This run uses the ASAP7 PDK with modified .lib files. The gates' delay, capacitance and power values were changed, so the results differ from those of the original ASAP7. The other PDK files (.lef, .gds, wire RC) are unchanged.

$ cat src/rtl/cei_mochila_pkg.sv
// -----------------------------------------------------------------------------
// cei_mochila_pkg
//   Shared types for the safe-CPU wrapper control slice.
//   - interrupt_type_e : LEVEL or EDGE completion interrupt flavour
//   - cb_seq_state_e   : run-sequencer state encoding (IDLE/RUN/DRAIN/DONE)
//   - helpers that reduce the per-hart sleep/debug vectors against a hart mask
//     (vectors are passed zero-extended to MAX_HARTS bits)
// -----------------------------------------------------------------------------
package cei_mochila_pkg;

    typedef enum logic {
        LEVEL = 1'b0,
        EDGE  = 1'b1
    } interrupt_type_e;

    typedef enum logic [1:0] {
        ST_IDLE  = 2'd0,
        ST_RUN   = 2'd1,
        ST_DRAIN = 2'd2,
        ST_DONE  = 2'd3
    } cb_seq_state_e;

    localparam int unsigned MAX_HARTS   = 8;
    localparam int unsigned RUN_CNT_W   = 32;
    localparam logic [RUN_CNT_W-1:0] RUN_CNT_MAX = 32'hFFFF_FFFF;

    // True when every hart selected by mask is asleep. Unselected harts
    // (including zero-extension padding) count as asleep.
    function automatic logic all_masked_asleep(input logic [MAX_HARTS-1:0] sleep,
                                               input logic [MAX_HARTS-1:0] mask);
        return &(sleep | ~mask);
    endfunction

    // True when any hart selected by mask is halted in debug mode.
    function automatic logic any_masked_debug(input logic [MAX_HARTS-1:0] dbg,
                                              input logic [MAX_HARTS-1:0] mask);
        return |(dbg & mask);
    endfunction

endpackage

$ cat src/rtl/cb_pulse_gen.sv
// -----------------------------------------------------------------------------
// cb_pulse_gen
//   Stretches a single-cycle trigger into a registered pulse of exactly
//   PULSE_W cycles, starting the cycle after the trigger.
//   Ports:
//     clk_i   : clock
//     rst_ni  : asynchronous active-low reset (aborts any pulse in progress)
//     trig_i  : single-cycle trigger
//     pulse_o : registered pulse output
//   PULSE_W must be >= 1.
// -----------------------------------------------------------------------------
module cb_pulse_gen #(
    parameter int unsigned PULSE_W = 2
) (
    input  logic clk_i,
    input  logic rst_ni,
    input  logic trig_i,
    output logic pulse_o
);

    // The counter holds the number of pulse cycles still to come after the
    // current one, so it only needs to reach PULSE_W-1.
    localparam int unsigned CntW = (PULSE_W > 1) ? $clog2(PULSE_W) : 1;

    logic [CntW-1:0] cnt_q, cnt_d;
    logic            pulse_q, pulse_d;

    always_comb begin
        cnt_d   = cnt_q;
        pulse_d = 1'b0;
        if (trig_i) begin
            cnt_d   = CntW'(PULSE_W - 1);
            pulse_d = 1'b1;
        end else if (cnt_q != '0) begin
            cnt_d   = cnt_q - 1'b1;
            pulse_d = 1'b1;
        end
    end

    always_ff @(posedge clk_i or negedge rst_ni) begin
        if (!rst_ni) begin
            cnt_q   <= '0;
            pulse_q <= 1'b0;
        end else begin
            cnt_q   <= cnt_d;
            pulse_q <= pulse_d;
        end
    end

    assign pulse_o = pulse_q;

endmodule

$ cat src/rtl/cb_safe_seq_ctrl.sv
// -----------------------------------------------------------------------------
// cb_safe_seq_ctrl
//   Run-sequencer for the safe-CPU wrapper. Launches an N-hart routine,
//   waits for EndSw plus sleep on all masked harts, enforces an optional
//   cycle timeout and raises a LEVEL or EDGE completion interrupt.
//
//   Handshake: start_set_i and intr_clr_i are single-cycle strobes from the
//   register file with no back-pressure; a strobe is consumed in the cycle it
//   is high if the current state accepts it, otherwise it is dropped.
//
//   Ports:
//     clk_i, rst_ni      : clock, asynchronous active-low reset
//     start_set_i        : launch request (honoured in IDLE with mask != 0)
//     boot_addr_i        : boot address, latched on launch
//     hart_mask_i        : harts that must be asleep for completion
//     timeout_i          : cycle limit, 0 disables
//     intr_en_i          : interrupt enable
//     intr_clr_i         : clears status in DONE and returns to IDLE
//     end_sw_i           : routine-finished flag from the wrapper
//     sleep_i            : per-hart sleep
//     debug_mode_i       : per-hart debug mode (freezes the cycle counter)
//     start_o            : Start to the wrapper (high in RUN)
//     boot_addr_o        : latched boot address
//     busy_o             : RUN or DRAIN
//     done_o, timeout_o  : sticky completion / timeout status
//     state_o            : current state encoding (observability)
//     run_cycles_o       : saturating cycle count for RUN+DRAIN
//     interrupt_o        : completion interrupt
//   All outputs come straight from flops.
// -----------------------------------------------------------------------------
module cb_safe_seq_ctrl
    import cei_mochila_pkg::*;
#(
    parameter int unsigned     NHARTS    = 3,
    parameter interrupt_type_e INTC_TYPE = LEVEL,
    parameter int unsigned     PULSE_W   = 2,
    parameter int unsigned     TIMEOUT_W = 16
) (
    input  logic                 clk_i,
    input  logic                 rst_ni,
    input  logic                 start_set_i,
    input  logic [31:0]          boot_addr_i,
    input  logic [NHARTS-1:0]    hart_mask_i,
    input  logic [TIMEOUT_W-1:0] timeout_i,
    input  logic                 intr_en_i,
    input  logic                 intr_clr_i,
    input  logic                 end_sw_i,
    input  logic [NHARTS-1:0]    sleep_i,
    input  logic [NHARTS-1:0]    debug_mode_i,
    output logic                 start_o,
    output logic [31:0]          boot_addr_o,
    output logic                 busy_o,
    output logic                 done_o,
    output logic                 timeout_o,
    output logic [1:0]           state_o,
    output logic [31:0]          run_cycles_o,
    output logic                 interrupt_o
);

    cb_seq_state_e         state_q, state_d;
    logic                  start_q, start_d;
    logic                  busy_q, busy_d;
    logic                  done_q, done_d;
    logic                  timeout_q, timeout_d;
    logic                  end_sw_q;
    logic [31:0]           boot_addr_q, boot_addr_d;
    logic [RUN_CNT_W-1:0]  run_cycles_q, run_cycles_d;

    logic launch;
    logic end_sw_rise;
    logic completion;
    logic timeout_hit;
    logic dbg_hold;
    logic active;

    assign launch      = start_set_i && (hart_mask_i != '0);
    // The edge register samples end_sw_i in every state, so a flag that was
    // already high before launch never looks like a fresh edge.
    assign end_sw_rise = end_sw_i && !end_sw_q;
    assign completion  = end_sw_i &&
                         all_masked_asleep(MAX_HARTS'(sleep_i), MAX_HARTS'(hart_mask_i));
    assign timeout_hit = (timeout_i != '0) && (run_cycles_q >= RUN_CNT_W'(timeout_i));
    assign dbg_hold    = any_masked_debug(MAX_HARTS'(debug_mode_i), MAX_HARTS'(hart_mask_i));
    assign active      = (state_q == ST_RUN) || (state_q == ST_DRAIN);

    always_comb begin
        state_d      = state_q;
        done_d       = done_q;
        timeout_d    = timeout_q;
        boot_addr_d  = boot_addr_q;
        run_cycles_d = run_cycles_q;

        // Counts every cycle spent in RUN/DRAIN, including the one that
        // leaves for DONE; frozen while a masked hart is in debug.
        if (active && !dbg_hold && (run_cycles_q != RUN_CNT_MAX)) begin
            run_cycles_d = run_cycles_q + 32'd1;
        end

        unique case (state_q)
            ST_IDLE: begin
                if (launch) begin
                    state_d      = ST_RUN;
                    boot_addr_d  = boot_addr_i;
                    run_cycles_d = '0;
                end
            end
            ST_RUN: begin
                if (timeout_hit) begin
                    state_d   = ST_DONE;
                    timeout_d = 1'b1;
                end else if (end_sw_rise) begin
                    state_d = ST_DRAIN;
                end
            end
            ST_DRAIN: begin
                // Completion takes priority over a coincident timeout.
                if (completion) begin
                    state_d = ST_DONE;
                    done_d  = 1'b1;
                end else if (timeout_hit) begin
                    state_d   = ST_DONE;
                    timeout_d = 1'b1;
                end
            end
            ST_DONE: begin
                if (intr_clr_i) begin
                    state_d   = ST_IDLE;
                    done_d    = 1'b0;
                    timeout_d = 1'b0;
                end
            end
            default: begin
                state_d = ST_IDLE;
            end
        endcase

        start_d = (state_d == ST_RUN);
        busy_d  = (state_d == ST_RUN) || (state_d == ST_DRAIN);
    end

    always_ff @(posedge clk_i or negedge rst_ni) begin
        if (!rst_ni) begin
            state_q      <= ST_IDLE;
            start_q      <= 1'b0;
            busy_q       <= 1'b0;
            done_q       <= 1'b0;
            timeout_q    <= 1'b0;
            end_sw_q     <= 1'b0;
            boot_addr_q  <= '0;
            run_cycles_q <= '0;
        end else begin
            state_q      <= state_d;
            start_q      <= start_d;
            busy_q       <= busy_d;
            done_q       <= done_d;
            timeout_q    <= timeout_d;
            end_sw_q     <= end_sw_i;
            boot_addr_q  <= boot_addr_d;
            run_cycles_q <= run_cycles_d;
        end
    end

    assign start_o      = start_q;
    assign busy_o       = busy_q;
    assign done_o       = done_q;
    assign timeout_o    = timeout_q;
    assign state_o      = state_q;
    assign boot_addr_o  = boot_addr_q;
    assign run_cycles_o = run_cycles_q;

    if (INTC_TYPE == EDGE) begin : g_edge_irq
        // Fires only on the transition into DONE; enabling later in DONE
        // does not produce a pulse.
        logic trig;
        assign trig = intr_en_i && (state_d == ST_DONE) && (state_q != ST_DONE);

        cb_pulse_gen #(
            .PULSE_W (PULSE_W)
        ) u_pulse_gen (
            .clk_i   (clk_i),
            .rst_ni  (rst_ni),
            .trig_i  (trig),
            .pulse_o (interrupt_o)
        );
    end else begin : g_level_irq
        // Built from the next-state status so the interrupt rises in the
        // same cycle as done_o/timeout_o.
        logic irq_q, irq_d;
        assign irq_d = intr_en_i && (done_d || timeout_d);

        always_ff @(posedge clk_i or negedge rst_ni) begin
            if (!rst_ni) begin
                irq_q <= 1'b0;
            end else begin
                irq_q <= irq_d;
            end
        end

        assign interrupt_o = irq_q;
    end

endmodule
$ cat config.mk
export PLATFORM = asap7
export DESIGN_NAME = cb_safe_seq_ctrl
export DESIGN_NICKNAME = d
export VERILOG_FILES = /design/src/rtl/cei_mochila_pkg.sv /design/src/rtl/cb_pulse_gen.sv /design/src/rtl/cb_safe_seq_ctrl.sv
export SDC_FILE = /design/constraint.sdc
export NUM_CORES = 1
export LEC_CHECK = 0
export CAP_MARGIN = 20
export CORE_MARGIN = 1
export CORE_UTILIZATION = 65
export CORNER = TC
export DETAILED_ROUTE_END_ITERATION = 6
export DONT_BUFFER_PORTS = 1
export PLACE_DENSITY = 0.9
export SLEW_MARGIN = 30
export SYNTH_ARGS = -nofsm -noshare
export SYNTH_HDL_FRONTEND = slang
export SYNTH_HIERARCHICAL = 1
export SYNTH_MINIMUM_KEEP_SIZE = 0
export SYNTH_SLANG_ARGS = --single-unit
export TC_NLDM_LIB_FILES = /design/modified/asap7sc7p5t_AO_RVT_TT_nldm_211120.lib /design/modified/asap7sc7p5t_INVBUF_RVT_TT_nldm_220122.lib /design/modified/asap7sc7p5t_OA_RVT_TT_nldm_211120.lib /design/modified/asap7sc7p5t_SIMPLE_RVT_TT_nldm_211120.lib /design/modified/asap7sc7p5t_SEQ_RVT_TT_nldm_220123.lib
$ cat constraint.sdc
# times in ps, capacitances in fF
create_clock -name clk_i -period 1270 [get_ports clk_i]
set_input_delay 190.5 -clock clk_i [delete_from_list [all_inputs] [get_ports clk_i]]
set_output_delay 190.5 -clock clk_i [all_outputs]
set_load 10 [all_outputs]
$ cat asap7_excerpts/config.mk
# Some lines of asap7/config.mk
# A value set with ?= is a default, which the design's own settings replace.
export DONT_USE_CELLS          = *x1p*_ASAP7* *xp*_ASAP7*
export DONT_USE_CELLS          += SDF* ICG*
export IO_PLACER_H             ?= M4
export IO_PLACER_V             ?= M5
export PLACE_DENSITY ?= 0.60
export MIN_ROUTING_LAYER       ?= M2
export MIN_CLK_ROUTING_LAYER   ?= M4
export MAX_ROUTING_LAYER       ?= M7
$ cat asap7_excerpts/tech.lef
# Some lines of asap7/lef/asap7_tech_1x_201209.lef
LAYER M1
  TYPE ROUTING ;
  DIRECTION VERTICAL ;
  PITCH 0.036 ;
  WIDTH 0.018 ;
END M1
LAYER M2
  TYPE ROUTING ;
  DIRECTION HORIZONTAL ;
  WIDTH 0.018 ;
  PITCH 0.045 0.036 ;
END M2
LAYER M3
  TYPE ROUTING ;
  DIRECTION VERTICAL ;
  PITCH 0.036 ;
  WIDTH 0.018 ;
END M3
LAYER M4
  TYPE ROUTING ;
  DIRECTION HORIZONTAL ;
  PITCH 0.048 ;
  WIDTH 0.024 ;
END M4
LAYER M5
  TYPE ROUTING ;
  DIRECTION VERTICAL ;
  PITCH 0.048 ;
  WIDTH 0.024 ;
END M5
LAYER M6
  TYPE ROUTING ;
  DIRECTION HORIZONTAL ;
  PITCH 0.064 ;
  WIDTH 0.032 ;
END M6
LAYER M7
  TYPE ROUTING ;
  DIRECTION VERTICAL ;
  PITCH 0.064 ;
  WIDTH 0.032 ;
  TYPE ROUTING ;
  DIRECTION VERTICAL ;
END M7
# Some lines of asap7/lef/asap7sc7p5t_28_R_1x_220121a.lef
SITE asap7sc7p5t
  CLASS CORE ;
  SIZE 0.054 BY 0.270 ;
END asap7sc7p5t
$ cat asap7_excerpts/setRC.tcl
# Some lines of asap7/setRC.tcl
# Resistance in kohm and capacitance in fF, per um of wire. Final timing uses extracted values instead.
set_layer_rc -layer M2 -resistance 4.62311E-02 -capacitance 1.84542E-01
set_layer_rc -layer M3 -resistance 3.63251E-02 -capacitance 1.53955E-01
set_layer_rc -layer M4 -resistance 2.03083E-02 -capacitance 1.89434E-01
set_layer_rc -layer M5 -resistance 1.93005E-02 -capacitance 1.71593E-01
set_layer_rc -layer M6 -resistance 1.18619E-02 -capacitance 1.76146E-01
set_layer_rc -layer M7 -resistance 1.25311E-02 -capacitance 1.47030E-01
set_wire_rc -signal -resistance 3.23151E-02 -capacitance 1.73323E-01
set_wire_rc -clock -resistance 5.13971E-02 -capacitance 1.44549E-01
$ cat asap7_excerpts/modified/cells.lib
/* Modified .lib (not the original ASAP7 values) */
/* Excerpt of the modified library that the flow read. Cells: for some kinds of gate, the type with
   the most total area after synthesis (run 1). It also covers part of the worst setup path after
   layout (run 1). Some of that path's arcs have their delay table, with only the index points near
   the path's slews and loads. Where several tables fit an arc's edges, the slowest sets its delay;
   tables that set no delay on this path are left out. Further tables are examples, with their first
   few index points only. Units and nominal conditions, the same in each file, are given once.
   Everything else is left out. */
/* /design/modified/asap7sc7p5t_AO_RVT_TT_nldm_211120.lib (modified) */
library (asap7sc7p5t_AO_RVT_TT_nldm_211120) {
  delay_model : table_lookup;
  capacitive_load_unit (1,ff);
  leakage_power_unit : "1pW";
  time_unit : "1ps";
  voltage_unit : "1V";
  nom_voltage : 0.7;
  lu_table_template (delay_template_7x7_x1) {
    variable_1 : input_net_transition;
    variable_2 : total_output_net_capacitance;
  }
  cell (AO21x1_ASAP7_75t_R) {
    area : 0.08748;
    leakage_power () {
      value : 74.0131;
    }
    pin (Y) {
      direction : output;
      function : "(A1 * A2) + (B)";
    }
    pin (A1) {
      direction : input;
      capacitance : 0.756194;
    }
    pin (A2) {
      direction : input;
      capacitance : 0.775227;
    }
    pin (B) {
      direction : input;
      capacitance : 0.776202;
    }
  }
  cell (AO21x2_ASAP7_75t_R) {
    area : 0.10206;
    pin (Y) {
      direction : output;
      function : "(A1 * A2) + (B)";
      timing () {
        related_pin : "B";
        timing_sense : positive_unate;
        timing_type : combinational;
        when : "(!A1 * A2)";
        cell_fall (delay_template_7x7_x1) {
          index_1 ("40, 80, 160");
          index_2 ("2.88, 5.76");
          values ( \
            "60.1382, 69.2798", \
            "72.0243, 81.5597", \
            "89.8376, 99.8808" \
          );
        }
      }
    }
    pin (A1) {
      direction : input;
      capacitance : 0.756621;
    }
    pin (A2) {
      direction : input;
      capacitance : 0.777648;
    }
    pin (B) {
      direction : input;
      capacitance : 0.778527;
    }
  }
}
/* /design/modified/asap7sc7p5t_INVBUF_RVT_TT_nldm_220122.lib (modified) */
library (asap7sc7p5t_INVBUF_RVT_TT_nldm_211120) {
  lu_table_template (delay_template_7x7_x1) {
    variable_1 : input_net_transition;
    variable_2 : total_output_net_capacitance;
  }
  cell (BUFx2_ASAP7_75t_R) {
    area : 0.0729;
    leakage_power () {
      value : 136.426;
    }
    pin (Y) {
      direction : output;
      function : "A";
    }
    pin (A) {
      direction : input;
      capacitance : 0.705248;
    }
  }
  cell (BUFx3_ASAP7_75t_R) {
    area : 0.08748;
    pin (Y) {
      direction : output;
      function : "A";
      timing () {
        related_pin : "A";
        timing_sense : positive_unate;
        timing_type : combinational;
        cell_fall (delay_template_7x7_x1) {
          index_1 ("20, 40");
          index_2 ("23.04, 46.08, 92.16");
          values ( \
            "71.2143, 109.033, 184.478", \
            "81.0589, 118.813, 194.242" \
          );
        }
      }
    }
    pin (A) {
      direction : input;
      capacitance : 0.831059;
    }
  }
  cell (INVx1_ASAP7_75t_R) {
    area : 0.04374;
    leakage_power () {
      value : 30.1837;
    }
    pin (Y) {
      direction : output;
      function : "!A";
      timing () {
        related_pin : "A";
        timing_sense : negative_unate;
        timing_type : combinational;
        cell_rise (delay_template_7x7_x1) {
          index_1 ("5, 10");
          index_2 ("0.72, 1.44, 2.88");
          values ( \
            "9.25558, 13.1873, 20.8712", \
            "11.6571, 15.5653, 23.1993" \
          );
        }
      }
    }
    pin (A) {
      direction : input;
      capacitance : 0.68812;
    }
  }
}
/* /design/modified/asap7sc7p5t_OA_RVT_TT_nldm_211120.lib (modified) */
library (asap7sc7p5t_OA_RVT_TT_nldm_211120) {
  lu_table_template (delay_template_7x7_x1) {
    variable_1 : input_net_transition;
    variable_2 : total_output_net_capacitance;
  }
  cell (OAI21x1_ASAP7_75t_R) {
    area : 0.11664;
    leakage_power () {
      value : 89.6544;
    }
    pin (Y) {
      direction : output;
      function : "(!A1 * !A2) + (!B)";
      timing () {
        related_pin : "B";
        timing_sense : negative_unate;
        timing_type : combinational;
        when : "(!A1 * A2)";
        cell_fall (delay_template_7x7_x1) {
          index_1 ("160, 320");
          index_2 ("0.72, 1.44");
          values ( \
            "39.8903, 49.1317", \
            "51.6537, 63.782" \
          );
        }
      }
    }
    pin (A1) {
      direction : input;
      capacitance : 1.435;
    }
    pin (A2) {
      direction : input;
      capacitance : 1.22872;
    }
    pin (B) {
      direction : input;
      capacitance : 1.61339;
    }
  }
}
/* /design/modified/asap7sc7p5t_SIMPLE_RVT_TT_nldm_211120.lib (modified) */
library (asap7sc7p5t_SIMPLE_RVT_TT_nldm_211120) {
  lu_table_template (delay_template_7x7_x1) {
    variable_1 : input_net_transition;
    variable_2 : total_output_net_capacitance;
  }
  power_lut_template (power_template_7x7_x1) {
    variable_1 : input_transition_time;
    variable_2 : total_output_net_capacitance;
  }
  cell (AND3x1_ASAP7_75t_R) {
    area : 0.08748;
    leakage_power () {
      value : 50.38;
    }
    pin (Y) {
      direction : output;
      function : "(A * B * C)";
      timing () {
        related_pin : "C";
        timing_sense : positive_unate;
        timing_type : combinational;
        cell_fall (delay_template_7x7_x1) {
          index_1 ("40, 80, 160");
          index_2 ("0.72, 1.44, 2.88");
          values ( \
            "47.0195, 52.0824, 61.2506", \
            "60.7103, 66.0342, 75.2479", \
            "79.0188, 84.841, 94.4587" \
          );
        }
      }
      internal_power () {
        related_pin : "C";
        rise_power (power_template_7x7_x1) {
          index_1 ("5, 10");
          index_2 ("0.72, 1.44, 2.88");
          values ( \
            "0.127879, 0.133458, 0.139453", \
            "0.123674, 0.128997, 0.135028" \
          );
        }
      }
    }
    pin (A) {
      direction : input;
      capacitance : 0.666423;
    }
    pin (B) {
      direction : input;
      capacitance : 0.624907;
    }
    pin (C) {
      direction : input;
      capacitance : 0.624088;
    }
  }
  cell (MAJx2_ASAP7_75t_R) {
    area : 0.13122;
    leakage_power () {
      value : 200.574;
    }
    pin (Y) {
      direction : output;
      function : "(A * B) + (A * C) + (B * C)";
      timing () {
        related_pin : "A";
        timing_sense : positive_unate;
        timing_type : combinational;
        cell_rise (delay_template_7x7_x1) {
          index_1 ("5, 10");
          index_2 ("1.44, 2.88, 5.76");
          values ( \
            "37.7252, 44.4195, 55.7858", \
            "40.2933, 46.9742, 58.3399" \
          );
        }
      }
    }
    pin (A) {
      direction : input;
      capacitance : 0.627499;
    }
    pin (B) {
      direction : input;
      capacitance : 1.1841;
    }
    pin (C) {
      direction : input;
      capacitance : 1.00696;
    }
  }
  cell (NAND2x1_ASAP7_75t_R) {
    area : 0.08748;
    leakage_power () {
      value : 64.7772;
    }
    pin (Y) {
      direction : output;
      function : "(!A) + (!B)";
      timing () {
        related_pin : "B";
        timing_sense : negative_unate;
        timing_type : combinational;
        cell_rise (delay_template_7x7_x1) {
          index_1 ("80, 160");
          index_2 ("11.52, 23.04");
          values ( \
            "82.5645, 129.615", \
            "112.579, 161.498" \
          );
        }
      }
    }
    pin (A) {
      direction : input;
      capacitance : 1.20802;
    }
    pin (B) {
      direction : input;
      capacitance : 1.2082;
    }
  }
  cell (NOR3x1_ASAP7_75t_R) {
    area : 0.16038;
    leakage_power () {
      value : 83.3805;
    }
    pin (Y) {
      direction : output;
      function : "(!A * !B * !C)";
      timing () {
        related_pin : "A";
        timing_sense : negative_unate;
        timing_type : combinational;
        cell_rise (delay_template_7x7_x1) {
          index_1 ("5, 10, 20");
          index_2 ("0.72, 1.44");
          values ( \
            "16.7689, 22.2365", \
            "19.2335, 24.8527", \
            "23.6196, 30.0817" \
          );
        }
      }
    }
    pin (A) {
      direction : input;
      capacitance : 1.35532;
    }
    pin (B) {
      direction : input;
      capacitance : 1.31656;
    }
    pin (C) {
      direction : input;
      capacitance : 1.27226;
    }
  }
  cell (OR3x1_ASAP7_75t_R) {
    area : 0.08748;
    leakage_power () {
      value : 90.8836;
    }
    pin (Y) {
      direction : output;
      function : "(A) + (B) + (C)";
      timing () {
        related_pin : "A";
        timing_sense : positive_unate;
        timing_type : combinational;
        cell_rise (delay_template_7x7_x1) {
          index_1 ("5, 10");
          index_2 ("0.72, 1.44");
          values ( \
            "16.2317, 19.9653", \
            "18.2761, 22.0026" \
          );
        }
      }
    }
    pin (A) {
      direction : input;
      capacitance : 0.816282;
    }
    pin (B) {
      direction : input;
      capacitance : 0.763226;
    }
    pin (C) {
      direction : input;
      capacitance : 0.76362;
    }
  }
  cell (TIEHIx1_ASAP7_75t_R) {
    area : 0.04374;
    leakage_power () {
      value : 0.73654;
    }
    pin (H) {
      direction : output;
      function : "1";
    }
  }
  cell (XNOR2x2_ASAP7_75t_R) {
    area : 0.16038;
    leakage_power () {
      value : 198.691;
    }
    pin (Y) {
      direction : output;
      function : "(A * B) + (!A * !B)";
      timing () {
        related_pin : "A";
        timing_sense : negative_unate;
        timing_type : combinational;
        when : "!B";
        cell_rise (delay_template_7x7_x1) {
          index_1 ("10, 20, 40");
          index_2 ("1.44, 2.88, 5.76");
          values ( \
            "31.487, 34.9286, 41.1901", \
            "34.1222, 37.5601, 43.8124", \
            "38.3815, 41.8296, 48.0878" \
          );
        }
      }
      internal_power () {
        related_pin : "B";
        when : "!A";
        rise_power (power_template_7x7_x1) {
          index_1 ("5, 10");
          index_2 ("1.44, 2.88, 5.76");
          values ( \
            "0.734536, 0.746293, 0.757846", \
            "0.728598, 0.739868, 0.750997" \
          );
        }
      }
    }
    pin (A) {
      direction : input;
      capacitance : 1.37144;
    }
    pin (B) {
      direction : input;
      capacitance : 1.32589;
    }
  }
}
/* /design/modified/asap7sc7p5t_SEQ_RVT_TT_nldm_220123.lib (modified) */
library (asap7sc7p5t_SEQ_RVT_TT_nldm_220123) {
  lu_table_template (delay_template_7x7) {
    variable_1 : input_net_transition;
    variable_2 : total_output_net_capacitance;
  }
  power_lut_template (passive_power_template_7x1) {
    variable_1 : input_transition_time;
  }
  cell (DFFASRHQNx1_ASAP7_75t_R) {
    area : 0.37908;
    leakage_power () {
      value : 144.278;
    }
    pin (QN) {
      direction : output;
      function : "IQN";
      timing () {
        related_pin : "CLK";
        timing_sense : non_unate;
        timing_type : rising_edge;
        cell_fall (delay_template_7x7) {
          index_1 ("40, 80");
          index_2 ("2.88, 5.76, 11.52");
          values ( \
            "87.3308, 102.379, 126.612", \
            "96.5381, 111.59, 135.827" \
          );
        }
      }
    }
    pin (CLK) {
      direction : input;
      capacitance : 0.615656;
      internal_power () {
        when : "(!D * !RESETN * !SETN * !QN)";
        rise_power (passive_power_template_7x1) {
          index_1 ("5, 10, 20");
          values ( \
            "0.38717, 0.382957, 0.375881" \
          );
        }
      }
    }
    pin (D) {
      direction : input;
      capacitance : 0.747033;
    }
    pin (RESETN) {
      direction : input;
      capacitance : 0.983921;
    }
    pin (SETN) {
      direction : input;
      capacitance : 1.43567;
    }
    ff (IQN,IQNN) {
      clear : "!SETN";
      clocked_on : "CLK";
      next_state : "!D";
      preset : "!RESETN";
    }
  }
}
# results with the modified .lib
## Word-level counts from Yosys, hierarchy flattened

Cells that the tools add are included.

- Register bits: 72
- Output and inout bits: 71
- Logic and storage cells: 55

- Add/subtract/negate cells: 1
- $lt $le $gt $ge: 1
- Equality and inequality tests: 6
- Mux-type cells: 17
- Bitwise gates (word level): 3
- Reduce and logical (&&, ||, !) cells: 18

Operators by type and width:

| cell | count |
|---|---|
| 2-to-1 mux 32 bit | 3 |
| adder 32 x 1 -> 32 bit, second input constant | 1 |
| greater-or-equal comparator 32 x 16 -> 1 bit | 1 |
| != test 32 bit, second input constant | 1 |
| nonzero test 16 bit | 1 |
| 2-to-1 mux 2 bit | 6 |
| inverter 3 -> 8 bit | 1 |
| OR 3 x 8 -> 8 bit | 1 |
| one-hot mux 2 bit (4 select lines) | 1 |
| AND reduction 8 bit | 1 |
| OR reduction 8 bit | 1 |
| logical AND 1 bit | 7 |
| == test 2 bit, second input constant | 3 |
| 2-to-1 mux 1 bit | 5 |
| == test 2 x 1 -> 1 bit, second input constant | 2 |
| AND 3 bit | 1 |
| logical OR 1 bit | 3 |
| one-hot mux 1 bit (3 select lines) | 1 |
| nonzero test 3 bit | 1 |
| zero test 1 bit | 2 |
| zero test 2 bit | 1 |
| one-hot mux 1 bit (2 select lines) | 1 |
| AND reduction 2 bit | 1 |

## Depth between registers and ports, before layout

Gate-level depths: netlist (run 1).

- Depth after elaboration: 8
- Mapped depth: 7

## Worst setup path after synthesis (run 1)

OpenSTA, ideal clock, no wires.

- Path kind: input port to flip-flop
- From: input debug_mode_i[2]
- To: register run_cycles_q[7] (netlist: run_cycles_o[7])
- Setup time: 30.1 ps
- Data arrival time: 546.0 ps
- Required time: 1,239.9 ps
- Setup slack: 694.0 ps
- Stages: 6
- Path buffers: 0
- Path through: AO222x2 > NOR2x1 > OA31x2 > AND4x1 > AO21x1 > AND3x1

- Cells in the longest elaborated chain, start to end: 8

Ends and longest elaborated chain:

| item | line | RTL |
|---|---|---|
| from (decl) | cb_safe_seq_ctrl.sv:49 | `input logic [NHARTS-1:0] debug_mode_i,` |
| AND 3 bit * | cei_mochila_pkg.sv:37 | `return \|(dbg & mask);` |
| OR reduction 8 bit * | cei_mochila_pkg.sv:37 |  |
| zero test 1 bit * | cb_safe_seq_ctrl.sv:95 | `if (active && !dbg_hold && (run_cycles_q != RUN_CNT_MAX)) begin` |
| logical AND 1 bit * (2 in a row) | cb_safe_seq_ctrl.sv:95 |  |
| 2-to-1 mux 32 bit * | cb_safe_seq_ctrl.sv:95 |  |
| 2-to-1 mux 32 bit | cb_safe_seq_ctrl.sv:101 | `if (launch) begin` |
| 2-to-1 mux 32 bit * | cb_safe_seq_ctrl.sv:99 | `unique case (state_q)` |
| named net run_cycles_d[7] | cb_safe_seq_ctrl.sv:67 | `logic [RUN_CNT_W-1:0] run_cycles_q, run_cycles_d;` |
| to (signal assigned) | cb_safe_seq_ctrl.sv:159 | `run_cycles_q <= run_cycles_d;` |
| to (decl) | cb_safe_seq_ctrl.sv:67 |  |

Mark *: on every way through the listed nets, which the timed path passes. The rest lies on a longest branch.
A chain may end at the register's enable or synchronous reset.

## Final worst setup path (run 1)

- From: register state_q[1] (netlist: state_o[1])
- To: register busy_q (netlist: busy_o)

RTL lines:

| item | line | RTL |
|---|---|---|
| from (decl) | cb_safe_seq_ctrl.sv:60 | `cb_seq_state_e state_q, state_d;` |
| from (signal assigned) | cb_safe_seq_ctrl.sv:152 | `state_q <= state_d;` |
| == test 2 bit, or another cell as far along | cb_safe_seq_ctrl.sv:99 |  |
| one-hot mux 2 bit (4 select lines) * | cb_safe_seq_ctrl.sv:99 |  |
| named net state_d[0] | cb_safe_seq_ctrl.sv:60 |  |
| == test 2 x 1 -> 1 bit / == test 2 bit (equally long branches) | cb_safe_seq_ctrl.sv:138 | `busy_d = (state_d == ST_RUN) \|\| (state_d == ST_DRAIN);` |
| logical OR 1 bit * | cb_safe_seq_ctrl.sv:138 |  |
| named net busy_d | cb_safe_seq_ctrl.sv:62 | `logic busy_q, busy_d;` |
| to (signal assigned) | cb_safe_seq_ctrl.sv:154 | `busy_q <= busy_d;` |
| to (decl) | cb_safe_seq_ctrl.sv:62 |  |

Marks and branches as above.

## Use of the excerpt's cells after synthesis (run 1)

Instances and area:

| cell type | count | area (um^2) |
|---|---|---|
| DFFASRHQNx1 | 72 | 27.294 |
| AND3x1 | 49 | 4.287 |
| XNOR2x2 | 26 | 4.170 |
| AO21x1 | 39 | 3.412 |
| INVx1 | 78 | 3.412 |
| OR3x1 | 16 | 1.400 |
| OAI21x1 | 11 | 1.283 |
| BUFx2 | 12 | 0.875 |
| NAND2x1 | 9 | 0.787 |
| NOR3x1 | 4 | 0.642 |
| MAJx2 | 3 | 0.394 |
| AO21x2 | 1 | 0.102 |
| TIEHIx1 | 1 | 0.044 |
| types not in the excerpt (21) | 84 | 9.302 |
| total | 405 | 57.401 |

## Cell delays on the worst setup path of the routed design (run 1)

Extracted parasitics: loads include the wires, and delays are computed at the effective capacitance, not at the whole load.

- Path kind: flip-flop to flip-flop
- Launch clock arrival: 114.7 ps

Arcs:

| cell type | pins | edges | input wire delay (ps) | slew at the input (ps) | load capacitance (fF) | cell delay (ps) |
|---|---|---|---|---|---|---|
| DFFASRHQNx1 | CLK->QN | rise->fall | 0.0 | 72.5 | 6.34 | 112.0 |
| AND3x1 | C->Y | fall->fall | 0.6 | 69.5 | 0.91 | 58.5 |
| BUFx3 | A->Y | fall->fall | 0.1 | 20.2 | 26.64 | 74.5 |
| NAND2x1 | B->Y | fall->rise | 4.8 | 105.6 | 13.03 | 97.5 |
| BUFx3 | A->Y | rise->rise | 2.3 | 140.0 | 39.24 | 126.6 |
| OAI21x1 | B->Y | rise->fall | 15.6 | 204.4 | 0.91 | 45.7 |
| AO21x2 | B->Y | fall->fall | 0.1 | 56.4 | 2.95 | 65.1 |
| XNOR2x2 | A->Y | fall->rise | 0.3 | 27.8 | 0.96 | 34.6 |

- Data arrival time: 753.1 ps
- Required time: 1,365.7 ps
- Setup slack: 612.6 ps

# results with the modified .lib
==> results of run 1 <==
[power breakdown]
group	leakage, uW	switching, uW	internal [uW]
clock	0.00195	32.1	30.9
sequential	0.00593	32.0	143
combinational	0.0175	153	75.8
total	0.0254	217	250
[cells in the mapped netlist (4+ instances only)]
master       count
OR3x1           16
AO21x1          39
AND2x2          19
NOR2x1           4
INVx1           78
DFFASRHQNx1     72
OR4x1           13
AND4x1           4
NAND2x1          9
OAI21x1         11
NOR3x1           4
OA21x2          12
AND3x1          49
OR2x2            9
XNOR2x2         26
BUFx2           12
[sequential cells by signal, indices dropped and copies added (netlist names)]
name and count:
timeout_o 1, boot_addr_o 32, run_cycles_o 32, start_o 1, busy_o 1, end_sw_q 1, state_o 2, done_o 1
interrupt_o 1
[worst min path at each step]
stage | startpoint | to | slack [ps] | cells after the start
after floorplan | run_cycles_o[31]$_DFF_PN0_ | run_cycles_o[31]$_DFF_PN0_ | 88 | 1
after global placement | run_cycles_o[31]$_DFF_PN0_ | run_cycles_o[31]$_DFF_PN0_ | 94 | 1
after detailed placement | run_cycles_o[31]$_DFF_PN0_ | run_cycles_o[31]$_DFF_PN0_ | 94 | 1
after CTS | rst_ni | run_cycles_o[22]$_DFF_PN0_ | 30 | 0
after global routing | rst_ni | run_cycles_o[18]$_DFF_PN0_ | 24 | 0
final | rst_ni | run_cycles_o[18]$_DFF_PN0_ | 31 | 0
[kinds of logic after synthesis]
family / Yosys count / synth area share, %
AOI/OAI and AO/OA: 79 / 14.6
xor gates and xnor gates: 26 / 7.26
adders and majority gates: 3 / 0.686
buffers and inverters: 90 / 7.47
DFF: 72 / 47.5
other: 1 / 0.0762
and+or+nand+nor: 134 / 22.4
[metrics by stage]
| stage | power, uW | setup WS [ps] |
|---|---|---|
| after floorplan | 394 | 694 |
| after global placement | 405 | 584 |
| after global routing | 476 | 593 |
| after CTS | 467 | 621 |
| final | 467 | 613 |
| after detailed placement | 407 | 574 |
[per-layer routing]
metal  global-route usage [%]  part of all wire (%)
M2                       21.8                    30
M3                       21.6                    48
M4                       5.94                    17
M5                       3.64                   5.1
M6                          0                     0
M7                          0                     0
[cell usage in the layout, fill, tap and decap left out, drive strengths merged, types with 4 or more instances in the layout]
| cell | n |
|---|---|
| AO21 | 40 |
| OAI21 | 11 |
| NOR3 | 4 |
| NAND2 | 9 |
| OA21 | 12 |
| BUF | 14 |
| DFFASRHQN | 72 |
| OR2 | 9 |
| AND4 | 4 |
| OR4 | 14 |
| NOR2 | 5 |
| XNOR2 | 26 |
| TIEHI | 72 |
| AND3 | 49 |
| INV | 82 |
| OR3 | 16 |
| AND2 | 19 |
[layout make-up]
cell class / instances / area, um2
clock buffers: 11 / 1.30
clock inverters: 5 / 0.656
fillers: 466 / 21.9
inverters: 78 / 3.41
multi-input cells: 242 / 25.8
flip-flops and latches: 72 / 27.3
well taps: 68 / 1.98
tie cells: 72 / 3.15
repair buffers: 3 / 0.262
==> flow_summary.toml, run 1 <==
[place]
place_area_um2 = 61.9
port_buffers = 0
dp.cells = 535
hpwl_um = 875
gp_congestion = 0.569

[cells_and_area]
diodes = 0
fin_area_um2 = 63.8
layout.nets = 541
fin_util_pct = 74.4
fin_cells = 551
drive_gt1_share_pct = 21.1
area_delta_synth_final_pct = 11.2

[worst_setup_path]
worst-path-buf-inv = 2
timing.rr.start = "state_o[1]$_DFF_PN0_"
critPathLaunchType = "register"
worstSetupPathType = "register to register"
crit_arrival_ps = 753
crit_chain = "AND3x1 > BUFx3 > NAND2x1 > BUFx3 > OAI21x1 > AO21x2 > XNOR2x2"
required_ps = 1366
r2r_cells = 7
cp_top_family = "buffers and inverters"
cp_max_fo = 44
cpMostUsedCell = "BUFx3"
reg2reg_to = "busy_o$_DFF_PN0_"
reg2reg_slack_ps = 613
slowest_stage = "BUFx3"
crit_end = "busy_o$_DFF_PN0_"
cp_slowest_stage_delay_ps = 127
worstSetupStartpoint = "state_o[1]$_DFF_PN0_"
worstSetupEndpointType = "register"
critical_path_depth = 7

[die]
die_x_um = 11.4
die_h_um = 11.4
ioPinCount = 134
num_rows = 34
start_util_pct = 66.9
coreArea_um2 = 85.8
dieArea_um2 = 130

[yosys]
yosysTopAreaCell = "DFFASRHQNx1"
synth.cell_area_um2 = 57.4
ys_types = 34
synth_top_flop_cell = "DFFASRHQNx1"
yosysSeqAreaShare_pct = 47.5
synth-async-reset-ratio_pct = 100
ys_top_cells_by_area = "DFFASRHQNx1, AND3x1, XNOR2x2"
ys_warn_count = 32
synth_top_cell_area_share_pct = 47.5
synth_cells = 405
ys_ff_latch = 72
synth_area_per_cell_um2 = 0.142

[clocking]
clock_sinks = 72
postCtsSetupBuffers = 0
clkTransAtPathRegs_ps = 75
clock_latency_ps = 118
cts_tree = "built"
htree_num_levels = 3
root_buffer = "BUFx2"
clk_path_buf_depth = 2
ctsResizeCount = 0
cts_buffers = 9
cts_hold_buf = 0

[drt]
routedWlPerCell_um = 2.05
drt-m2-wl_um = 335
dr.pass1.iters = 4
wl_m3_um = 540
vias = 4019
routed-wl-m4_um = 196
detail-route-antenna-nets = 0
wl_mm = 1.13
via_per_inst = 7.29
drc_errors = 0
first_iter_violations = 113

[sta]
drv_slew = 0
min_period_over_period_pct = 51.8
setup_violations = 0
setup-tns-final_ps = 0
finClkSkew_ps = 13.5
period_minus_slack_ps = 657
tightest_slew_ps = 210
maxSlewHeadroom_pct = 34.5
rsz0062_at_grt = "no"
clock.fmax_mhz = 1520
hold_violations = 0
whs_ps = 30.8

[run_status]
status = "finished, final reports clean"

[global_routing]
grt_max_degree = 73
grt_pass1_wl_mm = 1.76
first_global_vias = 3758
grt_usage_pct = 10.8
grt_overflow_total = 0

[run]
max_cap_viol_count = 0

[min_path]
hold_class = "primary input to async pin"

[power]
pwr_density_cell_nw_per_um2 = 7310
ir_worst_vdd_mv = 1.94
power.leakage_uw = 0.0254
Note: power is estimated with default switching activity, not from simulation.
==> inputs of run 2 (changes only) <==
Settings changed: CORE_UTILIZATION 65 to 63, PLACE_DENSITY 0.9 to 0.87.
Clock period 1270 ps to 620 ps, I/O delays scaled along.
# results with the modified .lib
==> run 2 against run 1 <==
  * Non-clock buffer count increased by 46
  * Fmax increased by 20%
  * Core utilization increased by 0.37 points
  * Design area increased by 5.3%
  * Worst setup slack got worse by 540 ps
  * Sequential share of layout area decreased by 2.1 points
  * Total power increased by 110%
  * Register-to-register slack got worse by 540 ps
  * Clock power increased by 83%
  * Clock-buffer cell count decreased by 1
  * Combinational power increased by 110%
  * Largest power group unchanged
  * Highest routed layer is now M6
==> flow_summary.toml, run 2 (same netlist as run 1, synthesis figures left out) <==
[worst_setup_path]
required_ps = 738
reg2reg_to = "interrupt_o$_DFF_PN0_"
cp_max_fo = 6
cp_slowest_stage_delay_ps = 108
crit_arrival_ps = 667
r2r_cells = 7
timing.rr.start = "run_cycles_o[23]$_DFF_PN0_"
slowest_stage = "DFFASRHQNx1"
reg2reg_slack_ps = 71
cp_top_family = "simple AND/OR/NAND/NOR gates"
worst-path-buf-inv = 1
worstSetupEndpointType = "register"
critPathLaunchType = "register"
crit_chain = "AND4x1 > AND5x1 > AND5x2 > OAI21x1 > AO32x2 > OA21x2 > BUFx2"
worstSetupPathType = "register to register"

[place]
port_buffers = 0
place_area_um2 = 62.3
gp_congestion = 0.578
dp.cells = 541
hpwl_um = 903

[power]
intPower_uw = 506
p_comb_share_pct = 50.7
ir_worst_vdd_mv = 4.51
pwr_density_cell_nw_per_um2 = 14300
p_seq_share_pct = 37.3
clkPwrFrac_pct = 12.0
power.leakage_uw = 0.0287
p_sw_share_pct = 47.2
switchingPower_uw = 452

[sta]
setup-tns-final_ps = 0
setup_violations = 0
hold_violations = 0
whs_ps = 20.9
period_minus_slack_ps = 549
tightest_slew_ps = 209
clock.fmax_mhz = 1820
maxSlewHeadroom_pct = 34.7
rsz0062_at_grt = "no"
min_period_over_period_pct = 88.6
finClkSkew_ps = 13.7
drv_slew = 0

[clocking]
clock_sinks = 72
htree_num_levels = 3
root_buffer = "BUFx2"
clk_path_buf_depth = 2
postCtsSetupBuffers = 0
clock_latency_ps = 119
cts_tree = "built"
clkTransAtPathRegs_ps = 76
cts_buffers = 9

[cells_and_area]
area_delta_synth_final_pct = 17.0
drive_gt1_share_pct = 28.0
mostFrequentLayoutCells = "INVx1, DFFASRHQNx1, TIEHIx1, BUFx2, AND3x1"
layout.nets = 587
fin_cells = 599
final_common_cell = "INVx1"
fin_area_um2 = 67.2
fin_util_pct = 74.8
diodes = 0

[run_status]
status = "finished, final reports clean"

[die]
ioPinCount = 134
die_h_um = 11.5
start_util_pct = 63.9
dieArea_um2 = 133
coreArea_um2 = 89.8
num_rows = 35
die_x_um = 11.5

[drt]
wl_mm = 1.24
routedWlPerCell_um = 2.06
first_iter_violations = 111
via_per_inst = 7.27
detail-route-antenna-nets = 0
drc_errors = 0
vias = 4354
dr.pass1.iters = 4

[global_routing]
first_global_vias = 3869
grt_usage_pct = 11.0
grt_overflow_total = 0
grtUsagem4_pct = 6.69
grt_pass1_wl_mm = 1.88
top_usage_layer = "M2"
grt_max_degree = 73
gr-usage-m3_pct = 21.3
grt_use_m2_pct = 22.2

[min_path]
hp-start = "intr_en_i"
hold_class = "primary input to register"
min_path_cells = 3
min_to = "interrupt_o$_DFF_PN0_"

[run]
max_cap_viol_count = 0
run 2: layout make-up:
| cell class | instances | area [um2] |
|---|---|---|
| clock inverters | 6 | 0.758 |
| inverters | 78 | 3.41 |
| multi-input cells | 242 | 25.8 |
| repair buffers | 49 | 3.78 |
| fillers | 398 | 22.6 |
| tie cells | 72 | 3.15 |
| clock buffers | 10 | 0.977 |
| flip-flops and latches | 72 | 27.3 |
| well taps | 70 | 2.04 |
run 2: routing by layer:
layer  routed length [um]  vias up
M4                    234       93
M5                     56        2
M3                    593      486
M7                      0        -
M1                      -     1514
M2                    351     2259
M6                      1        0
run 2: worst max path at each step:
| stage | from | end | cells past startpoint |
|---|---|---|---|
| 5_1_grt | run_cycles_o[23]$_DFF_PN0_ | interrupt_o$_DFF_PN0_ | 7 |
| 3_3_place_gp | run_cycles_o[2]$_DFF_PN0_ | run_cycles_o[30]$_DFF_PN0_ | 7 |
| 2_1_floorplan | run_cycles_o[2]$_DFF_PN0_ | run_cycles_o[30]$_DFF_PN0_ | 7 |
| 6_report | run_cycles_o[23]$_DFF_PN0_ | interrupt_o$_DFF_PN0_ | 7 |
| 4_1_cts | run_cycles_o[23]$_DFF_PN0_ | interrupt_o$_DFF_PN0_ | 7 |
| 3_5_place_dp | run_cycles_o[2]$_DFF_PN0_ | run_cycles_o[30]$_DFF_PN0_ | 7 |
run 2: repair_timing:
| action | 4_1_cts | 5_1_grt |
|---|---|---|
| hold buffers | 28 | 14 |
| endpoints found under the hold margin | 96 | 32 |
| setup endpoints to repair | 0 | 0 |
run 2: power groups by stage:
stage                     sequential, uW  clock [uW]  combinational, uW
after floorplan                      356           0                450
after global placement               362           0                470
after detailed placement             364           0                473
after CTS                            357         115                483
after global routing                 362         120                497
final                                358         115                486
run 2: worst min-delay path, delay by kind of cell:
kind | cells | cell delay (ps)
AO/OA/AOI/OAI | 1 | 25
buffers and inverters | 2 | 51
run 2: through the flow:
| stage | setup WS, ps | power [uW] |
|---|---|---|
| after floorplan | 130 | 806 |
| after global placement | 113 | 832 |
| after detailed placement | 107 | 838 |
| after CTS | 74.8 | 956 |
| after global routing | 65.0 | 979 |
| final | 70.8 | 958 |
